Note: the PDK is modified. The flow below ran on ASAP7 with modified .lib files, in which the cells' delays, pin capacitances and power were randomly rescaled. The results are therefore not those of the original ASAP7. The other PDK files (.lef, .gds, wire RC) are unchanged.

### config.mk
export PLATFORM = asap7
export DESIGN_NAME = mem_stage
export DESIGN_NICKNAME = d
export VERILOG_FILES = /design/src/rtl/mem_stage.sv
export SDC_FILE = /design/constraint.sdc
export NUM_CORES = 1
export LEC_CHECK = 0
export BC_NLDM_LIB_FILES = /design/modified/asap7sc7p5t_AO_RVT_FF_nldm_211120.lib /design/modified/asap7sc7p5t_INVBUF_RVT_FF_nldm_220122.lib /design/modified/asap7sc7p5t_OA_RVT_FF_nldm_211120.lib /design/modified/asap7sc7p5t_SIMPLE_RVT_FF_nldm_211120.lib /design/modified/asap7sc7p5t_SEQ_RVT_FF_nldm_220123.lib
export BUFFER_PORTS_ARGS = -buffer_cell BUFx2_ASAP7_75t_R
export CORE_ASPECT_RATIO = 0.5
export CORE_UTILIZATION = 40
export CORNER = BC
export CTS_CLUSTER_SIZE = 25
export DETAILED_ROUTE_END_ITERATION = 8
export PLACE_DENSITY = 0.77
export SYNTH_ARGS = -nofsm -noshare
export SYNTH_HDL_FRONTEND = slang
export SYNTH_SLANG_ARGS = --single-unit
### constraint.sdc
# times in ps, capacitances in fF
create_clock -name clk -period 265 [get_ports clk]
set_input_delay 26.5 -clock clk [delete_from_list [all_inputs] [get_ports clk]]
set_output_delay 26.5 -clock clk [all_outputs]
set_load 2 [all_outputs]
### src/rtl/mem_stage.sv
// Memory-access stage: drives a valid/ready data-memory handshake from EX/MEM controls,
// stalls upstream while an access is outstanding, aborts hung accesses and registers MEM/WB.
module mem_stage #(
    parameter int D_WIDTH = 32,
    parameter int RF_SIZE = 5,
    parameter int TIMEOUT = 16,
    parameter int CNT_W   = 5
) (
    input  logic               clk,
    input  logic               rst,
    input  logic [D_WIDTH-1:0] alu_out_mem,
    input  logic [D_WIDTH-1:0] rs2_val_mem,
    input  logic [RF_SIZE-1:0] rd_mem,
    input  logic               reg_write_mem,
    input  logic               mem_we_mem,
    input  logic               mem_re_mem,
    input  logic               mem_to_reg_mem,
    output logic               dmem_req,
    output logic               dmem_we,
    output logic [D_WIDTH-1:0] dmem_addr,
    output logic [D_WIDTH-1:0] dmem_wdata,
    input  logic               dmem_ready,
    input  logic [D_WIDTH-1:0] dmem_rdata,
    output logic               stall_mem,
    output logic [D_WIDTH-1:0] wb_data_wb,
    output logic [RF_SIZE-1:0] rd_wb,
    output logic               reg_write_wb,
    output logic               bus_err_wb
);

    typedef enum logic [0:0] {
        IDLE = 1'b0,
        BUSY = 1'b1
    } state_t;

    localparam logic [CNT_W-1:0] TIMEOUT_C = CNT_W'(TIMEOUT);

    state_t             state_r;
    state_t             state_nxt_s;
    logic [CNT_W-1:0]   cnt_r;
    logic [CNT_W-1:0]   cnt_nxt_s;

    logic               access_s;
    logic               misaligned_s;
    logic               at_limit_s;
    logic               complete_s;
    logic               abort_s;
    logic               load_sel_s;

    // Access decode and handshake qualifiers
    always_comb begin
        access_s     = mem_we_mem | mem_re_mem;
        misaligned_s = access_s && (alu_out_mem[1:0] != 2'b00);
        at_limit_s   = (state_r == BUSY) && (cnt_r == TIMEOUT_C);
        dmem_req     = access_s && !misaligned_s;
        dmem_we      = mem_we_mem;
        dmem_addr    = alu_out_mem;
        dmem_wdata   = rs2_val_mem;
        complete_s   = dmem_req && dmem_ready;
        // The abort cycle still presents the request but releases the pipeline.
        abort_s      = dmem_req && !dmem_ready && at_limit_s;
        stall_mem    = dmem_req && !dmem_ready && !at_limit_s;
        load_sel_s   = mem_to_reg_mem && mem_re_mem && !mem_we_mem;
    end

    // Next-state and wait-counter logic
    always_comb begin
        state_nxt_s = IDLE;
        cnt_nxt_s   = {CNT_W{1'b0}};
        case (state_r)
            IDLE: begin
                if (dmem_req && !dmem_ready) begin
                    state_nxt_s = BUSY;
                    cnt_nxt_s   = CNT_W'(1);
                end else begin
                    state_nxt_s = IDLE;
                    cnt_nxt_s   = {CNT_W{1'b0}};
                end
            end
            BUSY: begin
                if (!dmem_req || complete_s || at_limit_s) begin
                    state_nxt_s = IDLE;
                    cnt_nxt_s   = {CNT_W{1'b0}};
                end else begin
                    state_nxt_s = BUSY;
                    cnt_nxt_s   = cnt_r + CNT_W'(1);
                end
            end
            default: begin
                state_nxt_s = IDLE;
                cnt_nxt_s   = {CNT_W{1'b0}};
            end
        endcase
    end

    // FSM state and wait-counter registers
    always_ff @(posedge clk) begin
        if (rst) begin
            state_r <= IDLE;
            cnt_r   <= {CNT_W{1'b0}};
        end else begin
            state_r <= state_nxt_s;
            cnt_r   <= cnt_nxt_s;
        end
    end

    // MEM/WB pipeline register: bubble while stalled, fault record on abort/misalign
    always_ff @(posedge clk) begin
        if (rst) begin
            wb_data_wb   <= {D_WIDTH{1'b0}};
            rd_wb        <= {RF_SIZE{1'b0}};
            reg_write_wb <= 1'b0;
            bus_err_wb   <= 1'b0;
        end else if (stall_mem) begin
            wb_data_wb   <= {D_WIDTH{1'b0}};
            rd_wb        <= {RF_SIZE{1'b0}};
            reg_write_wb <= 1'b0;
            bus_err_wb   <= 1'b0;
        end else if (abort_s || misaligned_s) begin
            wb_data_wb   <= alu_out_mem;
            rd_wb        <= rd_mem;
            reg_write_wb <= 1'b0;
            bus_err_wb   <= 1'b1;
        end else begin
            wb_data_wb   <= load_sel_s ? dmem_rdata : alu_out_mem;
            rd_wb        <= rd_mem;
            reg_write_wb <= reg_write_mem;
            bus_err_wb   <= 1'b0;
        end
    end

endmodule

### asap7_excerpts/config.mk
# Some lines of asap7/config.mk
# A value set with ?= is a default, which the design's own settings replace.
export DONT_USE_CELLS          = *x1p*_ASAP7* *xp*_ASAP7*
export DONT_USE_CELLS          += SDF* ICG*
export IO_PLACER_H             ?= M4
export IO_PLACER_V             ?= M5
export PLACE_DENSITY ?= 0.60
export MIN_ROUTING_LAYER       ?= M2
export MIN_CLK_ROUTING_LAYER   ?= M4
export MAX_ROUTING_LAYER       ?= M7
### asap7_excerpts/tech.lef
# Some lines of asap7/lef/asap7_tech_1x_201209.lef
LAYER M1
  TYPE ROUTING ;
  DIRECTION VERTICAL ;
  PITCH 0.036 ;
  WIDTH 0.018 ;
END M1
LAYER M2
  TYPE ROUTING ;
  DIRECTION HORIZONTAL ;
  WIDTH 0.018 ;
  PITCH 0.045 0.036 ;
END M2
LAYER M3
  TYPE ROUTING ;
  DIRECTION VERTICAL ;
  PITCH 0.036 ;
  WIDTH 0.018 ;
END M3
LAYER M4
  TYPE ROUTING ;
  DIRECTION HORIZONTAL ;
  PITCH 0.048 ;
  WIDTH 0.024 ;
END M4
LAYER M5
  TYPE ROUTING ;
  DIRECTION VERTICAL ;
  PITCH 0.048 ;
  WIDTH 0.024 ;
END M5
LAYER M6
  TYPE ROUTING ;
  DIRECTION HORIZONTAL ;
  PITCH 0.064 ;
  WIDTH 0.032 ;
END M6
LAYER M7
  TYPE ROUTING ;
  DIRECTION VERTICAL ;
  PITCH 0.064 ;
  WIDTH 0.032 ;
  TYPE ROUTING ;
  DIRECTION VERTICAL ;
END M7
# Some lines of asap7/lef/asap7sc7p5t_28_R_1x_220121a.lef
SITE asap7sc7p5t
  CLASS CORE ;
  SIZE 0.054 BY 0.270 ;
END asap7sc7p5t
### asap7_excerpts/setRC.tcl
# Some lines of asap7/setRC.tcl
# kohm/um and fF/um, for estimates until the routed wires are extracted.
set_layer_rc -layer M2 -resistance 4.62311E-02 -capacitance 1.84542E-01
set_layer_rc -layer M3 -resistance 3.63251E-02 -capacitance 1.53955E-01
set_layer_rc -layer M4 -resistance 2.03083E-02 -capacitance 1.89434E-01
set_layer_rc -layer M5 -resistance 1.93005E-02 -capacitance 1.71593E-01
set_layer_rc -layer M6 -resistance 1.18619E-02 -capacitance 1.76146E-01
set_layer_rc -layer M7 -resistance 1.25311E-02 -capacitance 1.47030E-01
set_wire_rc -signal -resistance 3.23151E-02 -capacitance 1.73323E-01
set_wire_rc -clock -resistance 5.13971E-02 -capacitance 1.44549E-01
### asap7_excerpts/modified/cells.lib
/* modified .lib (not the original values) */
/* An excerpt, not the whole library; the values are the modified ones that the flow read. It holds,
   for a selection of cell families, the type with the most instances after synthesis (run 1). Some
   cells of the worst setup path after layout (run 1) are included. Delay tables are given for some
   arcs of that path, cut to the rows and columns near its slews and loads. Further tables are
   examples, with their first few index points only. Units and nominal conditions, the same in each
   file, are given once. Everything else is left out. */
/* /design/modified/asap7sc7p5t_AO_RVT_FF_nldm_211120.lib (modified) */
library (asap7sc7p5t_AO_RVT_FF_nldm_211120) {
  delay_model : table_lookup;
  capacitive_load_unit (1,ff);
  leakage_power_unit : "1pW";
  time_unit : "1ps";
  voltage_unit : "1V";
  nom_voltage : 0.77;
  lu_table_template (delay_template_7x7_x1) {
    variable_1 : input_net_transition;
    variable_2 : total_output_net_capacitance;
  }
  power_lut_template (power_template_7x7_x1) {
    variable_1 : input_transition_time;
    variable_2 : total_output_net_capacitance;
  }
  cell (AO32x1_ASAP7_75t_R) {
    area : 0.11664;
    leakage_power () {
      value : 143.457;
    }
    pin (Y) {
      direction : output;
      function : "(A1 * A2 * A3) + (B1 * B2)";
      timing () {
        related_pin : "A1";
        timing_sense : positive_unate;
        timing_type : combinational;
        cell_rise (delay_template_7x7_x1) {
          index_1 ("5, 10");
          index_2 ("0.72, 1.44, 2.88");
          values ( \
            "24.0265, 27.8609, 34.3926", \
            "25.9665, 29.7925, 36.3356" \
          );
        }
      }
      internal_power () {
        related_pin : "B2";
        when : "(!A1 * !A2 * !A3 * B1)";
        rise_power (power_template_7x7_x1) {
          index_1 ("5, 10, 20");
          index_2 ("0.72, 1.44, 2.88");
          values ( \
            "0.147044, 0.152393, 0.158463", \
            "0.142859, 0.147835, 0.153859", \
            "0.138766, 0.14058, 0.147428" \
          );
        }
      }
    }
    pin (A1) {
      direction : input;
      capacitance : 0.628204;
    }
    pin (A2) {
      direction : input;
      capacitance : 0.530803;
    }
    pin (A3) {
      direction : input;
      capacitance : 0.584716;
    }
    pin (B1) {
      direction : input;
      capacitance : 0.549077;
    }
    pin (B2) {
      direction : input;
      capacitance : 0.500691;
    }
  }
}
/* /design/modified/asap7sc7p5t_INVBUF_RVT_FF_nldm_220122.lib (modified) */
library (asap7sc7p5t_INVBUF_RVT_FF_nldm_211120) {
  lu_table_template (delay_template_7x7_x1) {
    variable_1 : input_net_transition;
    variable_2 : total_output_net_capacitance;
  }
  power_lut_template (power_template_7x7_x1) {
    variable_1 : input_transition_time;
    variable_2 : total_output_net_capacitance;
  }
  cell (BUFx2_ASAP7_75t_R) {
    area : 0.0729;
    leakage_power () {
      value : 172.218;
    }
    pin (Y) {
      direction : output;
      function : "A";
      timing () {
        related_pin : "A";
        timing_sense : positive_unate;
        timing_type : combinational;
        cell_fall (delay_template_7x7_x1) {
          index_1 ("10, 20");
          index_2 ("1.44, 2.88");
          values ( \
            "20.4449, 23.4533", \
            "24.6957, 27.716" \
          );
        }
      }
      internal_power () {
        related_pin : "A";
        rise_power (power_template_7x7_x1) {
          index_1 ("5, 10");
          index_2 ("1.44, 2.88, 5.76");
          values ( \
            "0.220801, 0.230877, 0.241572", \
            "0.214192, 0.222966, 0.233147" \
          );
        }
      }
    }
    pin (A) {
      direction : input;
      capacitance : 0.582812;
    }
  }
  cell (INVx1_ASAP7_75t_R) {
    area : 0.04374;
    leakage_power () {
      value : 44.6842;
    }
    pin (Y) {
      direction : output;
      function : "!A";
      timing () {
        related_pin : "A";
        timing_sense : negative_unate;
        timing_type : combinational;
        cell_rise (delay_template_7x7_x1) {
          index_1 ("5, 10, 20");
          index_2 ("0.72, 1.44, 2.88");
          values ( \
            "4.99362, 6.89237, 10.6104", \
            "6.41468, 8.50924, 12.2106", \
            "8.42575, 11.208, 15.5921" \
          );
        }
      }
    }
    pin (A) {
      direction : input;
      capacitance : 0.642693;
    }
  }
}
/* /design/modified/asap7sc7p5t_OA_RVT_FF_nldm_211120.lib (modified) */
library (asap7sc7p5t_OA_RVT_FF_nldm_211120) {
  lu_table_template (delay_template_7x7_x1) {
    variable_1 : input_net_transition;
    variable_2 : total_output_net_capacitance;
  }
  cell (OAI21x1_ASAP7_75t_R) {
    area : 0.11664;
    leakage_power () {
      value : 154.761;
    }
    pin (Y) {
      direction : output;
      function : "(!A1 * !A2) + (!B)";
      timing () {
        related_pin : "A1";
        timing_sense : negative_unate;
        timing_type : combinational;
        cell_rise (delay_template_7x7_x1) {
          index_1 ("5, 10");
          index_2 ("0.72, 1.44, 2.88");
          values ( \
            "8.53899, 10.6848, 14.8366", \
            "10.2251, 12.3372, 16.5017" \
          );
        }
      }
    }
    pin (A1) {
      direction : input;
      capacitance : 1.33835;
    }
    pin (A2) {
      direction : input;
      capacitance : 1.16523;
    }
    pin (B) {
      direction : input;
      capacitance : 1.4892;
    }
  }
}
/* /design/modified/asap7sc7p5t_SIMPLE_RVT_FF_nldm_211120.lib (modified) */
library (asap7sc7p5t_SIMPLE_RVT_FF_nldm_250407) {
  lu_table_template (delay_template_7x7) {
    variable_1 : input_net_transition;
    variable_2 : total_output_net_capacitance;
  }
  cell (AND2x2_ASAP7_75t_R) {
    area : 0.08748;
    cell_leakage_power : 140.74;
    leakage_power () {
      value : 140.74;
    }
    pin (Y) {
      direction : output;
      function : "(A * B)";
    }
    pin (A) {
      direction : input;
      capacitance : 0.576838;
    }
    pin (B) {
      direction : input;
      capacitance : 0.588551;
    }
  }
  cell (AND2x4_ASAP7_75t_R) {
    area : 0.1458;
    pin (Y) {
      direction : output;
      function : "(A * B)";
      timing () {
        related_pin : "B";
        timing_sense : positive_unate;
        timing_type : combinational;
        cell_rise (delay_template_7x7) {
          index_1 ("20, 40, 80");
          index_2 ("2.88, 5.76");
          values ( \
            "25.8608, 29.4456", \
            "30.6529, 34.2877", \
            "36.8966, 40.5662" \
          );
        }
      }
    }
    pin (A) {
      direction : input;
      capacitance : 1.15086;
    }
    pin (B) {
      direction : input;
      capacitance : 1.10905;
    }
  }
  cell (AND5x2_ASAP7_75t_R) {
    area : 0.2916;
    pin (Y) {
      direction : output;
      function : "(A * B * C * D * E)";
      timing () {
        related_pin : "B";
        timing_sense : positive_unate;
        timing_type : combinational;
        cell_rise (delay_template_7x7) {
          index_1 ("5, 10");
          index_2 ("5.76, 11.52, 23.04");
          values ( \
            "46.0936, 59.0876, 82.2074", \
            "47.6585, 60.6223, 83.788" \
          );
        }
      }
    }
    pin (A) {
      direction : input;
      capacitance : 1.10836;
    }
    pin (B) {
      direction : input;
      capacitance : 1.05937;
    }
    pin (C) {
      direction : input;
      capacitance : 1.0918;
    }
    pin (D) {
      direction : input;
      capacitance : 1.05783;
    }
    pin (E) {
      direction : input;
      capacitance : 1.04588;
    }
  }
  cell (NAND3x1_ASAP7_75t_R) {
    area : 0.16038;
    cell_leakage_power : 201.952;
    leakage_power () {
      value : 201.952;
    }
    pin (Y) {
      direction : output;
      function : "(!A) + (!B) + (!C)";
      timing () {
        related_pin : "A";
        timing_sense : negative_unate;
        timing_type : combinational;
        cell_rise (delay_template_7x7) {
          index_1 ("5, 10");
          index_2 ("0.72, 1.44");
          values ( \
            "8.76942, 11.4227", \
            "10.7367, 13.3262" \
          );
        }
      }
    }
    pin (A) {
      direction : input;
      capacitance : 1.71902;
    }
    pin (B) {
      direction : input;
      capacitance : 1.67217;
    }
    pin (C) {
      direction : input;
      capacitance : 1.61343;
    }
  }
  cell (NOR2x1_ASAP7_75t_R) {
    area : 0.08748;
    cell_leakage_power : 60.0935;
    leakage_power () {
      value : 60.0935;
    }
    pin (Y) {
      direction : output;
      function : "(!A * !B)";
      timing () {
        related_pin : "A";
        timing_sense : negative_unate;
        timing_type : combinational;
        cell_fall (delay_template_7x7) {
          index_1 ("10, 20, 40");
          index_2 ("1.44, 2.88, 5.76");
          values ( \
            "9.04341, 12.0917, 18.0599", \
            "11.4865, 14.8578, 20.8626", \
            "14.8436, 19.225, 26.3714" \
          );
        }
      }
    }
    pin (A) {
      direction : input;
      capacitance : 1.14391;
    }
    pin (B) {
      direction : input;
      capacitance : 1.1594;
    }
  }
  cell (OR3x4_ASAP7_75t_R) {
    area : 0.13122;
    cell_leakage_power : 319.264;
    leakage_power () {
      value : 319.264;
    }
    pin (Y) {
      direction : output;
      function : "(A) + (B) + (C)";
      timing () {
        related_pin : "A";
        timing_sense : positive_unate;
        timing_type : combinational;
        cell_rise (delay_template_7x7) {
          index_1 ("5, 10, 20");
          index_2 ("2.88, 5.76, 11.52");
          values ( \
            "19.2856, 22.4708, 27.9875", \
            "21.3235, 24.5059, 30.0182", \
            "25.1835, 28.3484, 33.8497" \
          );
        }
      }
    }
    pin (A) {
      direction : input;
      capacitance : 0.785336;
    }
    pin (B) {
      direction : input;
      capacitance : 0.735972;
    }
    pin (C) {
      direction : input;
      capacitance : 0.770729;
    }
  }
  cell (XNOR2x2_ASAP7_75t_R) {
    area : 0.16038;
    cell_leakage_power : 251.615;
    leakage_power () {
      value : 251.615;
    }
    pin (Y) {
      direction : output;
      function : "(A * B) + (!A * !B)";
      timing () {
        related_pin : "A";
        timing_sense : non_unate;
        timing_type : combinational;
        cell_rise (delay_template_7x7) {
          index_1 ("5, 10");
          index_2 ("1.44, 2.88, 5.76");
          values ( \
            "20.3206, 22.5426, 26.532", \
            "21.4529, 23.6802, 27.6656" \
          );
        }
      }
    }
    pin (A) {
      direction : input;
      capacitance : 0.930726;
    }
    pin (B) {
      direction : input;
      capacitance : 0.872332;
    }
  }
}
/* /design/modified/asap7sc7p5t_SEQ_RVT_FF_nldm_220123.lib (modified) */
library (asap7sc7p5t_SEQ_RVT_FF_nldm_220123) {
  lu_table_template (delay_template_7x7) {
    variable_1 : input_net_transition;
    variable_2 : total_output_net_capacitance;
  }
  power_lut_template (passive_power_template_7x1) {
    variable_1 : input_transition_time;
  }
  cell (DFFHQNx1_ASAP7_75t_R) {
    area : 0.2916;
    leakage_power () {
      value : 248.652;
    }
    pin (QN) {
      direction : output;
      function : "IQN";
      timing () {
        related_pin : "CLK";
        timing_sense : non_unate;
        timing_type : rising_edge;
        cell_rise (delay_template_7x7) {
          index_1 ("20, 40");
          index_2 ("1.44, 2.88");
          values ( \
            "55.2415, 62.5387", \
            "60.2154, 67.5101" \
          );
        }
      }
    }
    pin (CLK) {
      direction : input;
      capacitance : 0.480249;
      internal_power () {
        when : "(!D * !QN)";
        fall_power (passive_power_template_7x1) {
          index_1 ("5, 10, 20");
          values ( \
            "0.810231, 0.803691, 0.79787" \
          );
        }
      }
    }
    pin (D) {
      direction : input;
      capacitance : 0.571642;
    }
    ff (IQN,IQNN) {
      clocked_on : "CLK";
      next_state : "!D";
    }
  }
}
Results with the modified .lib:
### Word-level counts from Yosys, hierarchy flattened

Index checks and enable logic that the tools add are counted.

| storage, ports and cells | value |
|---|---|
| register bits | 45 |
| bits of input ports | 108 |
| output and inout bits | 106 |
| logic and storage cells | 39 |

| operators by class | value |
|---|---|
| add/sub/neg operators | 1 |
| eq/ne operators | 1 |
| multiplexer cells | 9 |
| bitwise logic cells | 2 |
| reductions and logical operators | 20 |

Operator list:

| cell | number |
|---|---|
| $mux W32 | 2 |
| $pmux W5 S2 | 1 |
| $logic_and A1 B1 Y1 | 9 |
| $add A5 B1 Y5 const B | 1 |
| $eq A5 B5 Y1 const B | 1 |
| $logic_not A1 Y1 | 5 |
| $mux W5 | 1 |
| $mux W1 | 4 |
| $logic_or A1 B1 Y1 | 3 |
| $reduce_or A3 Y1 | 1 |
| $pmux W1 S2 | 1 |
| $reduce_bool A2 Y1 | 1 |
| $reduce_or A2 Y1 | 1 |
| $not A1 Y1 | 1 |
| $or A1 B1 Y1 | 1 |

### Logic depth before layout (Yosys ltp)

Gate-level depths: netlist (run 1).

| logic depth | value |
|---|---|
| depth in word-level cells | 9 |
| gate-level depth with buffers | 6 |
| depth with buffers taken out | 4 |

### Worst setup path after synthesis (run 1)

No wires, ideal clock.

| timing path | value |
|---|---|
| path type | reg-to-reg |
| start | reg cnt_r[2] |
| end | reg wb_data_wb[27] |
| setup time | 15.3 ps |
| arrival | 227.3 ps |
| data required time | 249.7 ps |
| setup slack | 22.4 ps |
| stages on the path, launching flop included | 6 |
| buffers on the path | 1 |
| clock period less this slack | 242.6 ps |
| cell sequence | DFFHQNx1 > AND2x4 > AND5x2 > AO21x2 > BUFx6f > AO32x2 |

| on the way | value |
|---|---|
| word-level cells in the longest chain between the ends | 5 |
| elaborated cells between the ends (all ways) | 8 |
| classes of those cells | 1 x eq/ne; 1 x mux; 6 x reduce/logical |

RTL lines:

| element | line | text |
|---|---|---|
| from (decl) | 40 | `logic [CNT_W-1:0] cnt_r;` |
| from (signal assigned) | 100 | `cnt_r <= {CNT_W{1'b0}};` |
| from (signal assigned) | 103 | `cnt_r <= cnt_nxt_s;` |
| $eq A5 B5 Y1 (*) | 54 | `at_limit_s = (state_r == BUSY) && (cnt_r == TIMEOUT_C);` |
| $logic_and A1 B1 Y1 (*) | 54 |  |
| $logic_and A1 B1 Y1 / $logic_not A1 Y1 (equally long branches) | 61, 62 |  |
| $logic_or A1 B1 Y1 / $logic_and A1 B1 Y1 (equally long branches) | 119, 62 |  |
| $mux W32 / $reduce_or A2 Y1 (equally long branches) | -- |  |
| to (signal assigned) | 115 | `wb_data_wb <= {D_WIDTH{1'b0}};` |
| to (signal assigned) | 120 | `wb_data_wb <= alu_out_mem;` |
| to (signal assigned) | 125 | `wb_data_wb <= load_sel_s ? dmem_rdata : alu_out_mem;` |
| to (decl) | 25 | `output logic [D_WIDTH-1:0] wb_data_wb,` |

Mark *: on every way between the ends. The rest lies on a longest branch, timed or not.
A chain may end at the register's enable or synchronous reset.

### Worst setup path in the final report (run 1)

| timing path | value |
|---|---|
| start | reg cnt_r[3] |
| end | out stall_mem |

| on the way | value |
|---|---|
| word-level cells in the longest chain between the ends | 4 |

RTL lines:

| element | line | text |
|---|---|---|
| $eq A5 B5 Y1 | 54 |  |
| $logic_and A1 B1 Y1 | 54 |  |
| $logic_not A1 Y1 | 62 | `stall_mem = dmem_req && !dmem_ready && !at_limit_s;` |
| $logic_and A1 B1 Y1 | 62 |  |
| to (decl) | 24 | `output logic stall_mem,` |

Every way passes these cells.

### Use of the excerpt's cells after synthesis (run 1)

Cells by type:

| cell type | number | area (sq um) |
|---|---|---|
| BUFx2 | 88 | 6.415 |
| INVx1 | 46 | 2.012 |
| DFFHQNx1 | 45 | 13.122 |
| AND2x2 | 38 | 3.324 |
| AO32x1 | 31 | 3.616 |
| NOR2x1 | 8 | 0.700 |
| XNOR2x2 | 3 | 0.481 |
| OAI21x1 | 2 | 0.233 |
| AND5x2 | 1 | 0.292 |
| NAND3x1 | 1 | 0.160 |
| AND2x4 | 1 | 0.146 |
| OR3x4 | 1 | 0.131 |
| types not in the excerpt (11) | 74 | 7.275 |
| total | 339 | 37.908 |

### Cell delays on the worst setup path of the routed design (run 1)

Extracted parasitics: loads include the wires, and delays are computed at the effective capacitance, not at the whole load.

| launch | value |
|---|---|
| path type | reg-to-output |
| launch clock arrival | 59.2 ps |

Arcs:

| cell type | arc | transitions | wire delay to the input (ps) | input transition (ps) | fanout | load capacitance (fF) | arc delay (ps) |
|---|---|---|---|---|---|---|---|
| DFFHQNx1 | CLK -> QN | rise -> rise | 0.0 | 26.1 | 2 | 1.94 | 59.3 |
| AND2x4 | B -> Y | rise -> rise | 0.1 | 27.5 | 1 | 1.19 | 25.5 |
| AND5x2 | B -> Y | rise -> rise | 0.1 | 9.0 | 5 | 4.91 | 45.3 |
| NOR2x1 | A -> Y | rise -> fall | 0.4 | 32.7 | 3 | 2.23 | 15.7 |
| BUFx2 | A -> Y | fall -> fall | 0.3 | 18.2 | 1 | 2.22 | 25.5 |

| at the end point | value |
|---|---|
| arrival | 231.7 ps |
| data required time | 238.5 ps |
| setup slack | 6.8 ps |

Results with the modified .lib:
==> impl_metrics.tcl, run 1 <==
set metrics [dict create \
    synth-simple-area-share_pct 21.96 \
    synth_xor_area_share_pct 1.269 \
    ff_latch_area_um2 13.12 \
    setup_tns_ps 0 \
    cts_sinks 45 \
    die_h_um 8.884 \
    fp-row-count 25 \
    drv_cap 0 \
    diodes 0 \
    ys_seq_area_share_pct 34.62 \
    synth_comb_area_leader "buffers and inverters" \
    ys_seq_elements 45 \
    cp_max_fo 5 \
    hold_viol 0 \
    wl_m3_um 411 \
    dr.first_iter.drc_count 67 \
    critPathRequiredTime_ps 239 \
    route.m4.wl_um 85 \
    pwr_density_cell_mw_per_mm2 14160 \
    crit_cells 4 \
    timing.hold.ws_ps 5.191 \
    wl_m2_um 280 \
    clk_pin_slew_ps 26 \
    synth_compound_area_share_pct 18.77 \
    crit_chain "AND2x4 > AND5x2 > NOR2x1 > BUFx2" \
    rsz0062_at_grt "false" \
    outcome "finished clean" \
    dp_hpwl_um 705.5 \
    area_delta_synth_final_pct 24.50 \
    final_cell_mix "BUFx2 (166), INVx1 (46), DFFHQNx1 (45)" \
    cp.arrival_ps 232 \
    synth_area_um2 37.91 \
    fill_cells 493 \
    critPathMaxStageDelay_ps 59 \
    drive_gt1_share_pct 54.79 \
    final_common_cell "BUFx2" \
    ios 214 \
    clock_latency_ps 59 \
    grt_max_degree 41 \
    critPathBufInv 1 \
    slew_viol_final 0 \
    rrSetupSlack_ps 27 \
    firstDrtPassIters 3 \
    grtUsageTotal_pct 7.958 \
    multi_input_area_um2 15.92 \
    power.total_uw 668.2 \
    vias 3335 \
    dpl_cell_area_um2 44.80 \
    synthesis.instances 339 \
    hold_path.class "in -> reg" \
    grt_overflow_total 0 \
    final_area_um2 47.20 \
    routed_wl_um 921 \
    skew_ps 3.240 \
    worstRegToRegCells 5 \
    via_per_inst 6.834 \
    cts-root-buf "BUFx4" \
    die-area_um2 140.1 \
    syn_area_per_cell_um2 0.1118 \
    slew_headroom_pct 68.16 \
    worstSetupPathType "reg -> out" \
    post-route-period-util_pct 97.42 \
    setup_viol 0 \
    crit_path_start_kind "register" \
    worstHoldPathCells 3 \
    grt_pass1_vias 3210 \
    ant_nets 0 \
    htree_num_levels 2 \
    fmax_mhz 3874 \
    start_util_pct 40.94 \
    synth_fa_ha_area_share_pct 0 \
    cp-end-kind "output pin" \
    wire_per_inst_um 1.887 \
    grt_pass1_wl_um 1424 \
    worst_pin_slew_ps 101.9 \
    cts_buffers 5 \
    yosysWarningCount 1 \
    core-area_um2 92.58 \
    ctsResizeCount 0 \
    final_net_count 545 \
    drc_errors 0 \
    fin_cells 488 \
    io_buffer_count 149 \
    cts_buffer_depth 2 \
    min_period_ps 258.2 \
    dp_cells 462 \
    place_congestion 0.5409 \
    power.leakage_nw 49.49 \
    cp_slowest_cell "DFFHQNx1" \
    die_x_um 15.77 \
    peakVddDrop_mv 3.946 \
    cts_tree "done" \
    critical_path.top_delay_family "simple AND/OR/NAND/NOR gates" \
    syn-num-nets 447 \
    ys_types 23 \
]
==> registers in the layout (all words and copies together) (netlist names) <==
name / flops
bus_err_wb: 1
wb_data_wb: 32
state_r: 1
reg_write_wb: 1
cnt_r: 5
rd_wb: 5
==> per-stage QoR <==
step / setup slack (ps) / util (%)
final: 6.839 / 50.98
after CTS: 1.731 / 50.90
after global routing: 0.02814 / 50.98
after detailed placement: 18.93 / 48.39
after global placement: 21.32 / 48.39
after floorplan: 22.42 / -
==> per-layer routing <==
metal | vias to the layer above | part of all wire, % | global-route usage, %
M1 | 1283 | - | -
M2 | 1593 | 30 | 14.34
M3 | 279 | 45 | 15.34
M4 | 178 | 9.2 | 2.604
M5 | 2 | 16 | 7.068
M6 | 0 | 0 | 0.04638
M7 | - | 0 | 0
==> repair_timing <==
action,CTS,global route
setup buffers,2,0
endpoints found under the hold margin,11,1
endpoints found under the setup margin,1,1
hold buffers,16,1
gates cloned,0,0
pin swaps,0,1
==> synthesized netlist by cell type, drive strengths merged <==
master,number,area share [%]
AND4,30,8.1
AND2,39,9.2
NAND3,1,0.42
OAI21,2,0.62
INV,46,5.3
OR3,1,0.35
BUF,91,18
OA211,1,0.31
AND5,2,1.1
NOR2,8,1.8
OR4,2,0.58
OA21,2,0.54
AND3,2,0.46
XNOR2,3,1.3
DFFHQN,45,35
AO32,32,9.9
AO21,32,7.4
==> kinds of logic after synthesis <==
group	after synthesis
simple gates	85
compound gates	69
xor+xnor	3
buf+inv	137
flops	45
==> report_power, final <==
group	switching, mW	internal (mW)	leakage [nW]
combinational	0.0801	0.0973	35.8
clock	0.0847	0.0976	1.75
sequential	0.00494	0.303	12.0
total	0.170	0.498	49.5
==> final timing paths <==
path,startpoint,to
worst max-delay path,cnt_r[3],stall_mem
worst min-delay path,alu_out_mem[29],wb_data_wb[29]
worst max register to register,cnt_r[3],wb_data_wb[16]
worst min register to register,cnt_r[4],cnt_r[4]
==> tightest hold or removal path: cells and delay by family <==
family	cells	cell delay [ps]
AOI/OAI and AO/OA	1	19
and+or+nand+nor	1	20
buffers and inverters	1	17
==> cell type report <==
class,instances,area share (%)
clock buffers,7,2.070
clock inverters,1,0.1854
inverters,46,4.263
multi-input cells,157,33.73
flip-flops and latches,45,27.80
well taps,50,3.089
repair buffers,182,28.85
Power figures use the tool's default switching activity.
==> run 2, diff against run 1 <==
--- a/config.mk
+++ b/config.mk
@@ -8,11 +8,11 @@
 export BC_NLDM_LIB_FILES = /design/modified/asap7sc7p5t_AO_RVT_FF_nldm_211120.lib /design/modified/asap7sc7p5t_INVBUF_RVT_FF_nldm_220122.lib /design/modified/asap7sc7p5t_OA_RVT_FF_nldm_211120.lib /design/modified/asap7sc7p5t_SIMPLE_RVT_FF_nldm_211120.lib /design/modified/asap7sc7p5t_SEQ_RVT_FF_nldm_220123.lib
 export BUFFER_PORTS_ARGS = -buffer_cell BUFx2_ASAP7_75t_R
 export CORE_ASPECT_RATIO = 0.5
-export CORE_UTILIZATION = 40
+export CORE_UTILIZATION = 39
 export CORNER = BC
 export CTS_CLUSTER_SIZE = 25
 export DETAILED_ROUTE_END_ITERATION = 8
-export PLACE_DENSITY = 0.77
+export PLACE_DENSITY = 0.79
 export SYNTH_ARGS = -nofsm -noshare
 export SYNTH_HDL_FRONTEND = slang
 export SYNTH_SLANG_ARGS = --single-unit
==> constraint.sdc (replaced) <==
# times in ps, capacitances in fF
create_clock -name clk -period 210 [get_ports clk]
set_input_delay 21 -clock clk [delete_from_list [all_inputs] [get_ports clk]]
set_output_delay 21 -clock clk [all_outputs]
set_load 2 [all_outputs]
Results with the modified .lib:
==> run 2 against run 1 <==
The run now ends with setup timing unresolved. Critical path depth rose by 1. Via count up 4.7%. Clock power increased by 27%. Worst hold slack got worse by 4.5 ps. Flip-flop and latch count is the same. Clock-buffer cell count is 1 higher. Sequential share of layout area shrank 1.4 points. Combinational power is 36% higher. Die area up 2.1%. Cell count grew 3.9%. Sequential power rose by 26%. Largest cell class unchanged.
==> impl_metrics.tcl, run 2 (synthesis results as in run 1) <==
set metrics [dict create \
    outcome "finished, violations left" \
    slew_viol_final 0 \
    fmax_mhz 3945 \
    hp-start "alu_out_mem[26]" \
    violations "setup timing" \
    vias 3492 \
    cts_buffer_depth 2 \
    setup_viol 41 \
    wl_m3_um 463 \
    worstHoldPathCells 3 \
    final_cell_mix "BUFx2 (171), INVx1 (46), DFFHQNx1 (45)" \
    worst_slack_ps -43.46 \
    worstRegToRegCells 5 \
    core-area_um2 93.68 \
    largest_reg_flops 32 \
    r2r_start "cnt_r[3]" \
    place_congestion 0.5446 \
    start_util_pct 40.47 \
    peakVddDrop_mv 4.632 \
    area_delta_synth_final_pct 31.08 \
    cts_buffers 5 \
    pwr_density_cell_mw_per_mm2 17360 \
    routed_wl_um 992 \
    cts-root-buf "BUFx4" \
    post-route-period-util_pct 120.7 \
    power.leakage_nw 54.75 \
    rrSetupSlack_ps -28 \
    max_flop_register "wb_data_wb" \
    grt_overflow_total 0 \
    cp.arrival_ps 232 \
    rr_endpoint "wb_data_wb[27]" \
    wire_per_inst_um 1.957 \
    rsz0062_at_grt "true" \
    min_period_ps 253.5 \
    grt_max_degree 30 \
    dp_cells 470 \
    final_net_count 564 \
    worst_pin_slew_ps 49.18 \
    clock_latency_ps 59 \
    ant_nets 0 \
    firstDrtPassIters 4 \
    timing.hold.ws_ps 0.6630 \
    hold_end "wb_data_wb[26]" \
    cts_tree "done" \
    die_x_um 15.94 \
    final_common_cell "BUFx2" \
    fp-row-count 25 \
    reg_top3 "wb_data_wb: 32 flops, cnt_r: 5 flops, rd_wb: 5 flops" \
    fin_cells 507 \
    cp_max_fo 2 \
    slew_headroom_pct 84.63 \
    power.total_uw 862.5 \
    crit_path_start_kind "register" \
    dr.first_iter.drc_count 52 \
    cts_sinks 45 \
    grt_pass1_vias 3448 \
    hold_path.class "in -> reg" \
    drv_cap 0 \
    route.m4.wl_um 100 \
    drc_errors 0 \
    htree_num_levels 2 \
    cp-end-kind "output pin" \
    wl_m2_um 296 \
    skew_ps 3.139 \
    grtUsageTotal_pct 8.480 \
    clk_pin_slew_ps 27 \
    io_buffer_count 149 \
    diodes 0 \
    via_per_inst 6.888 \
    dp_hpwl_um 726.9 \
    worstSetupPathType "reg -> out" \
    die-area_um2 143.0 \
    drive_gt1_share_pct 56.89 \
    ios 214 \
    critPathRequiredTime_ps 189 \
    grt_pass1_wl_um 1525 \
    hold_viol 0 \
    die_h_um 8.971 \
]
## run 2: cell types whose count changed in the layout (fill, tap and decap cells not counted), sizes merged
cell | before | now
BUF | 189 | 209
INV | 47 | 46
## run 2: critical path: stages (launching register included)
cell and delay, ps:
DFFHQNx1 59, AND2x4 25, AND5x2 39, BUFx6f 21, NOR2x2 8, BUFx6f 19
## run 2: layer usage
| metal | part of all wire (%) | GRT usage, % | up-vias |
|---|---|---|---|
| M3 | 47 | 16.51 | 298 |
| M7 | 0 | 0 | - |
| M5 | 13 | 6.948 | 2 |
| M2 | 30 | 15.75 | 1683 |
| M4 | 10 | 2.585 | 188 |
| M1 | - | - | 1321 |
| M6 | 0 | 0.04608 | 0 |
## run 2: where the power goes
| group | leakage, nW | switching (mW) | internal (mW) | total (mW) |
|---|---|---|---|---|
| Clock | 1.81 | 0.102 | 0.129 | 0.232 |
| Sequential | 12.0 | 0.00627 | 0.383 | 0.389 |
| Combinational | 41.0 | 0.106 | 0.135 | 0.241 |
| Total | 54.7 | 0.215 | 0.647 | 0.862 |
## run 2: how the worst max path moves through the flow
stage / from / to / slack, ps / depth (start not counted)
finish: cnt_r[3] / stall_mem / -43 / 5
global route: cnt_r[3] / stall_mem / -49 / 5
global placement: cnt_r[2] / wb_data_wb[27] / -12 / 5
detailed placement: cnt_r[2] / wb_data_wb[27] / -13 / 5
CTS: cnt_r[3] / stall_mem / -43 / 5
floorplan: cnt_r[2] / wb_data_wb[27] / -31 / 5
## run 2: final cells by class
type                       count  area (um^2)
clock buffer                   8        1.094
inverter                      46        2.012
tap                           50        1.458
fill                         465        43.99
multi-input combinational    157        16.04
sequential                    45        13.12
timing repair buffer         201        15.97
## run 2: stage by stage
stage          setup TNS (ps)  instance area, um^2  setup slack [ps]  utilization [%]
3_3_place_gp           -248.4                45.91            -11.72            49.01
2_1_floorplan          -796.0                37.97            -30.63                -
5_1_grt                 -1007                49.69            -48.89            53.04
6_report               -850.0                49.69            -43.46            53.04
3_5_place_dp           -285.1                45.91            -13.11            49.01
4_1_cts                -802.2                49.54            -43.44            52.89
## run 2: what timing repair did
item                                   CTS  global route
setup endpoints to repair               32            42
endpoints found under the hold margin   13             2
hold buffers                            21             2
resized for setup                       15             0
pin swaps                                8             0
gates cloned                             4             0
setup buffers                            2             0
==> run 3, diff against run 2 <==
--- a/config.mk
+++ b/config.mk
@@ -7,12 +7,15 @@
 export LEC_CHECK = 0
 export BC_NLDM_LIB_FILES = /design/modified/asap7sc7p5t_AO_RVT_FF_nldm_211120.lib /design/modified/asap7sc7p5t_INVBUF_RVT_FF_nldm_220122.lib /design/modified/asap7sc7p5t_OA_RVT_FF_nldm_211120.lib /design/modified/asap7sc7p5t_SIMPLE_RVT_FF_nldm_211120.lib /design/modified/asap7sc7p5t_SEQ_RVT_FF_nldm_220123.lib
 export BUFFER_PORTS_ARGS = -buffer_cell BUFx2_ASAP7_75t_R
+export CELL_PAD_IN_SITES_DETAIL_PLACEMENT = 1
+export CELL_PAD_IN_SITES_GLOBAL_PLACEMENT = 1
 export CORE_ASPECT_RATIO = 0.5
-export CORE_UTILIZATION = 39
+export CORE_UTILIZATION = 27
 export CORNER = BC
 export CTS_CLUSTER_SIZE = 25
 export DETAILED_ROUTE_END_ITERATION = 8
-export PLACE_DENSITY = 0.79
+export PLACE_DENSITY_LB_ADDON = 0.1
+export SLEW_MARGIN = 20
 export SYNTH_ARGS = -nofsm -noshare
 export SYNTH_HDL_FRONTEND = slang
 export SYNTH_SLANG_ARGS = --single-unit
Results with the modified .lib:
==> run 3 against run 2 <==
The flow still finishes with violations (setup timing). Cell area increased by 1.6%. Die area increased by 36%. Global-route usage decreased by 1.4 points.
==> impl_metrics.tcl, run 3 (synthesis results as in run 1) <==
set metrics [dict create \
    outcome "finished, violations left" \
    violations "setup timing" \
    start_util_pct 28.05 \
    final_util_pct 37.36 \
    cts-root-buf "BUFx4" \
    worst_slack_ps -45.00 \
    fmax_mhz 3922 \
    combPwrFrac_pct 28.2 \
    final_common_cell "BUFx2" \
    grt_max_degree 36 \
    power.leakage_nw 54.96 \
    via_per_inst 6.554 \
    skew_ps 2.922 \
    ff_latch_area_um2 13.12 \
    grt_overflow_total 0 \
    grt_pass1_vias 3725 \
    rsz0062_at_grt "true" \
    final_cell_mix "BUFx2 (187), INVx1 (45), DFFHQNx1 (45)" \
    peakVddDrop_mv 4.381 \
    drc_errors 0 \
    core-area_um2 135.2 \
    ant_nets 0 \
    cts_buffers 5 \
    cp-end-kind "register" \
    routed_wl_um 1118 \
    post-route-period-util_pct 121.4 \
    power.total_uw 862.3 \
    die_x_um 18.76 \
    seq_power_share_pct 45.1 \
    pwr_density_cell_mw_per_mm2 17080 \
    crit_path_start_kind "register" \
    p_sw_share_pct 25.37 \
    multi_input_area_um2 16.04 \
    place_congestion 0.5326 \
    vias 3454 \
    dp_hpwl_um 839.1 \
    diodes 0 \
    rrSetupSlack_ps -45 \
    firstDrtPassIters 4 \
    dr.first_iter.drc_count 64 \
    internal_power_uw 643.4 \
    worstSetupPathType "reg -> reg" \
    slew_viol_final 0 \
    min_period_ps 255.0 \
    io_buffer_count 149 \
    setup_viol 40 \
    die_h_um 10.38 \
    hold_path.class "in -> reg" \
    die-area_um2 194.7 \
    cts_tree "done" \
    cp.arrival_ps 302 \
    max_flop_register "wb_data_wb" \
    clock_latency_ps 59 \
    fill_cells 900 \
    htree_num_levels 2 \
    hold_viol 0 \
    drv_cap 0 \
    drive_gt1_share_pct 58.03 \
    reg_top3 "wb_data_wb: 32 flops, cnt_r: 5 flops, rd_wb: 5 flops" \
    final_net_count 574 \
    cts_sinks 45 \
    largest_reg_flops 32 \
    clk_pin_slew_ps 25 \
    cts_buffer_depth 2 \
    ios 214 \
    slew_headroom_pct 79.71 \
    dp_worst_setup_slack_ps -18.47 \
    cp_max_fo 8 \
    grt_pass1_wl_um 1749 \
    switchingPower_uw 218.8 \
    grtUsageTotal_pct 7.103 \
    setup_tns_ps -1323 \
    worst_pin_slew_ps 64.92 \
    timing.hold.ws_ps 1.720 \
    wire_per_inst_um 2.121 \
    p_clk_share_pct 26.7 \
    critPathRequiredTime_ps 257 \
    area_delta_synth_final_pct 33.19 \
    fp-row-count 30 \
]
==> run 3: changes by cell type in the layout (fill, tap and decap cells not counted) <==
cell / before / now
BUFx2: 171 / 187
BUFx3: 15 / 12
BUFx6f: 15 / 13
BUFx8: 2 / 0
BUFx12: 1 / 2
INVx1: 46 / 45
INVx2: 0 / 1
==> run 3: power groups by stage <==
| stage | Clock (mW) | Sequential (mW) | Combinational, mW |
|---|---|---|---|
| after floorplan | 0 | 0.402 | 0.167 |
| after global placement | 0 | 0.403 | 0.224 |
| after detailed placement | 0 | 0.403 | 0.225 |
| after CTS | 0.234 | 0.389 | 0.245 |
| after global routing | 0.243 | 0.391 | 0.255 |
| final | 0.230 | 0.389 | 0.243 |
==> run 3: path summary, 6_finish.rpt <==
| kind | depth (start not counted) | from | end |
|---|---|---|---|
| setup / recovery | 6 | cnt_r[2] | wb_data_wb[16] |
| hold / removal | 3 | alu_out_mem[10] | wb_data_wb[10] |
| setup reg to reg | 6 | cnt_r[2] | wb_data_wb[16] |
| hold reg to reg | 3 | cnt_r[4] | cnt_r[4] |
==> run 3: final cells by class <==
type	instances	share of cell area, %
timing repair buffer	211	32.69
multi-input combinational	157	31.76
sequential	45	25.99
inverter	46	4.014
tap	60	3.465
clock buffer	8	2.079
==> run 3: critical path, stage by stage, from the launching register on <==
cell and delay (ps):
DFFHQNx1 59, AND2x4 25, AND5x2 39, BUFx3 21, AO21x2 39, BUFx6f 29
AO32x1 29
==> run 3: layer usage <==
metal	wire length, um	vias to the layer above	share of wire (%)	global-route usage [%]
M7	0	-	0	0
M6	0	0	0	0
M4	98	147	8.8	3.157
M2	401	1728	36	13.37
M1	-	1341	-	-
M3	519	238	46	14.19
M5	99	0	8.9	4.124
==> run 3: repair_timing <==
item | 4_1_cts | 5_1_grt
gates resized for setup | 9 | 3
gates cloned | 2 | 0
endpoints found under the setup margin | 29 | 40
hold endpoints to repair | 28 | 1
hold buffers | 37 | 1
setup buffers | 2 | 0
pin swaps | 5 | 3
==> run 3: stage by stage <==
stage,cell area (um^2),cells
2_1_floorplan,37.97,339
3_5_place_dp,45.94,477
5_1_grt,50.49,527
4_1_cts,50.34,526
6_report,50.49,527
3_3_place_gp,45.94,477
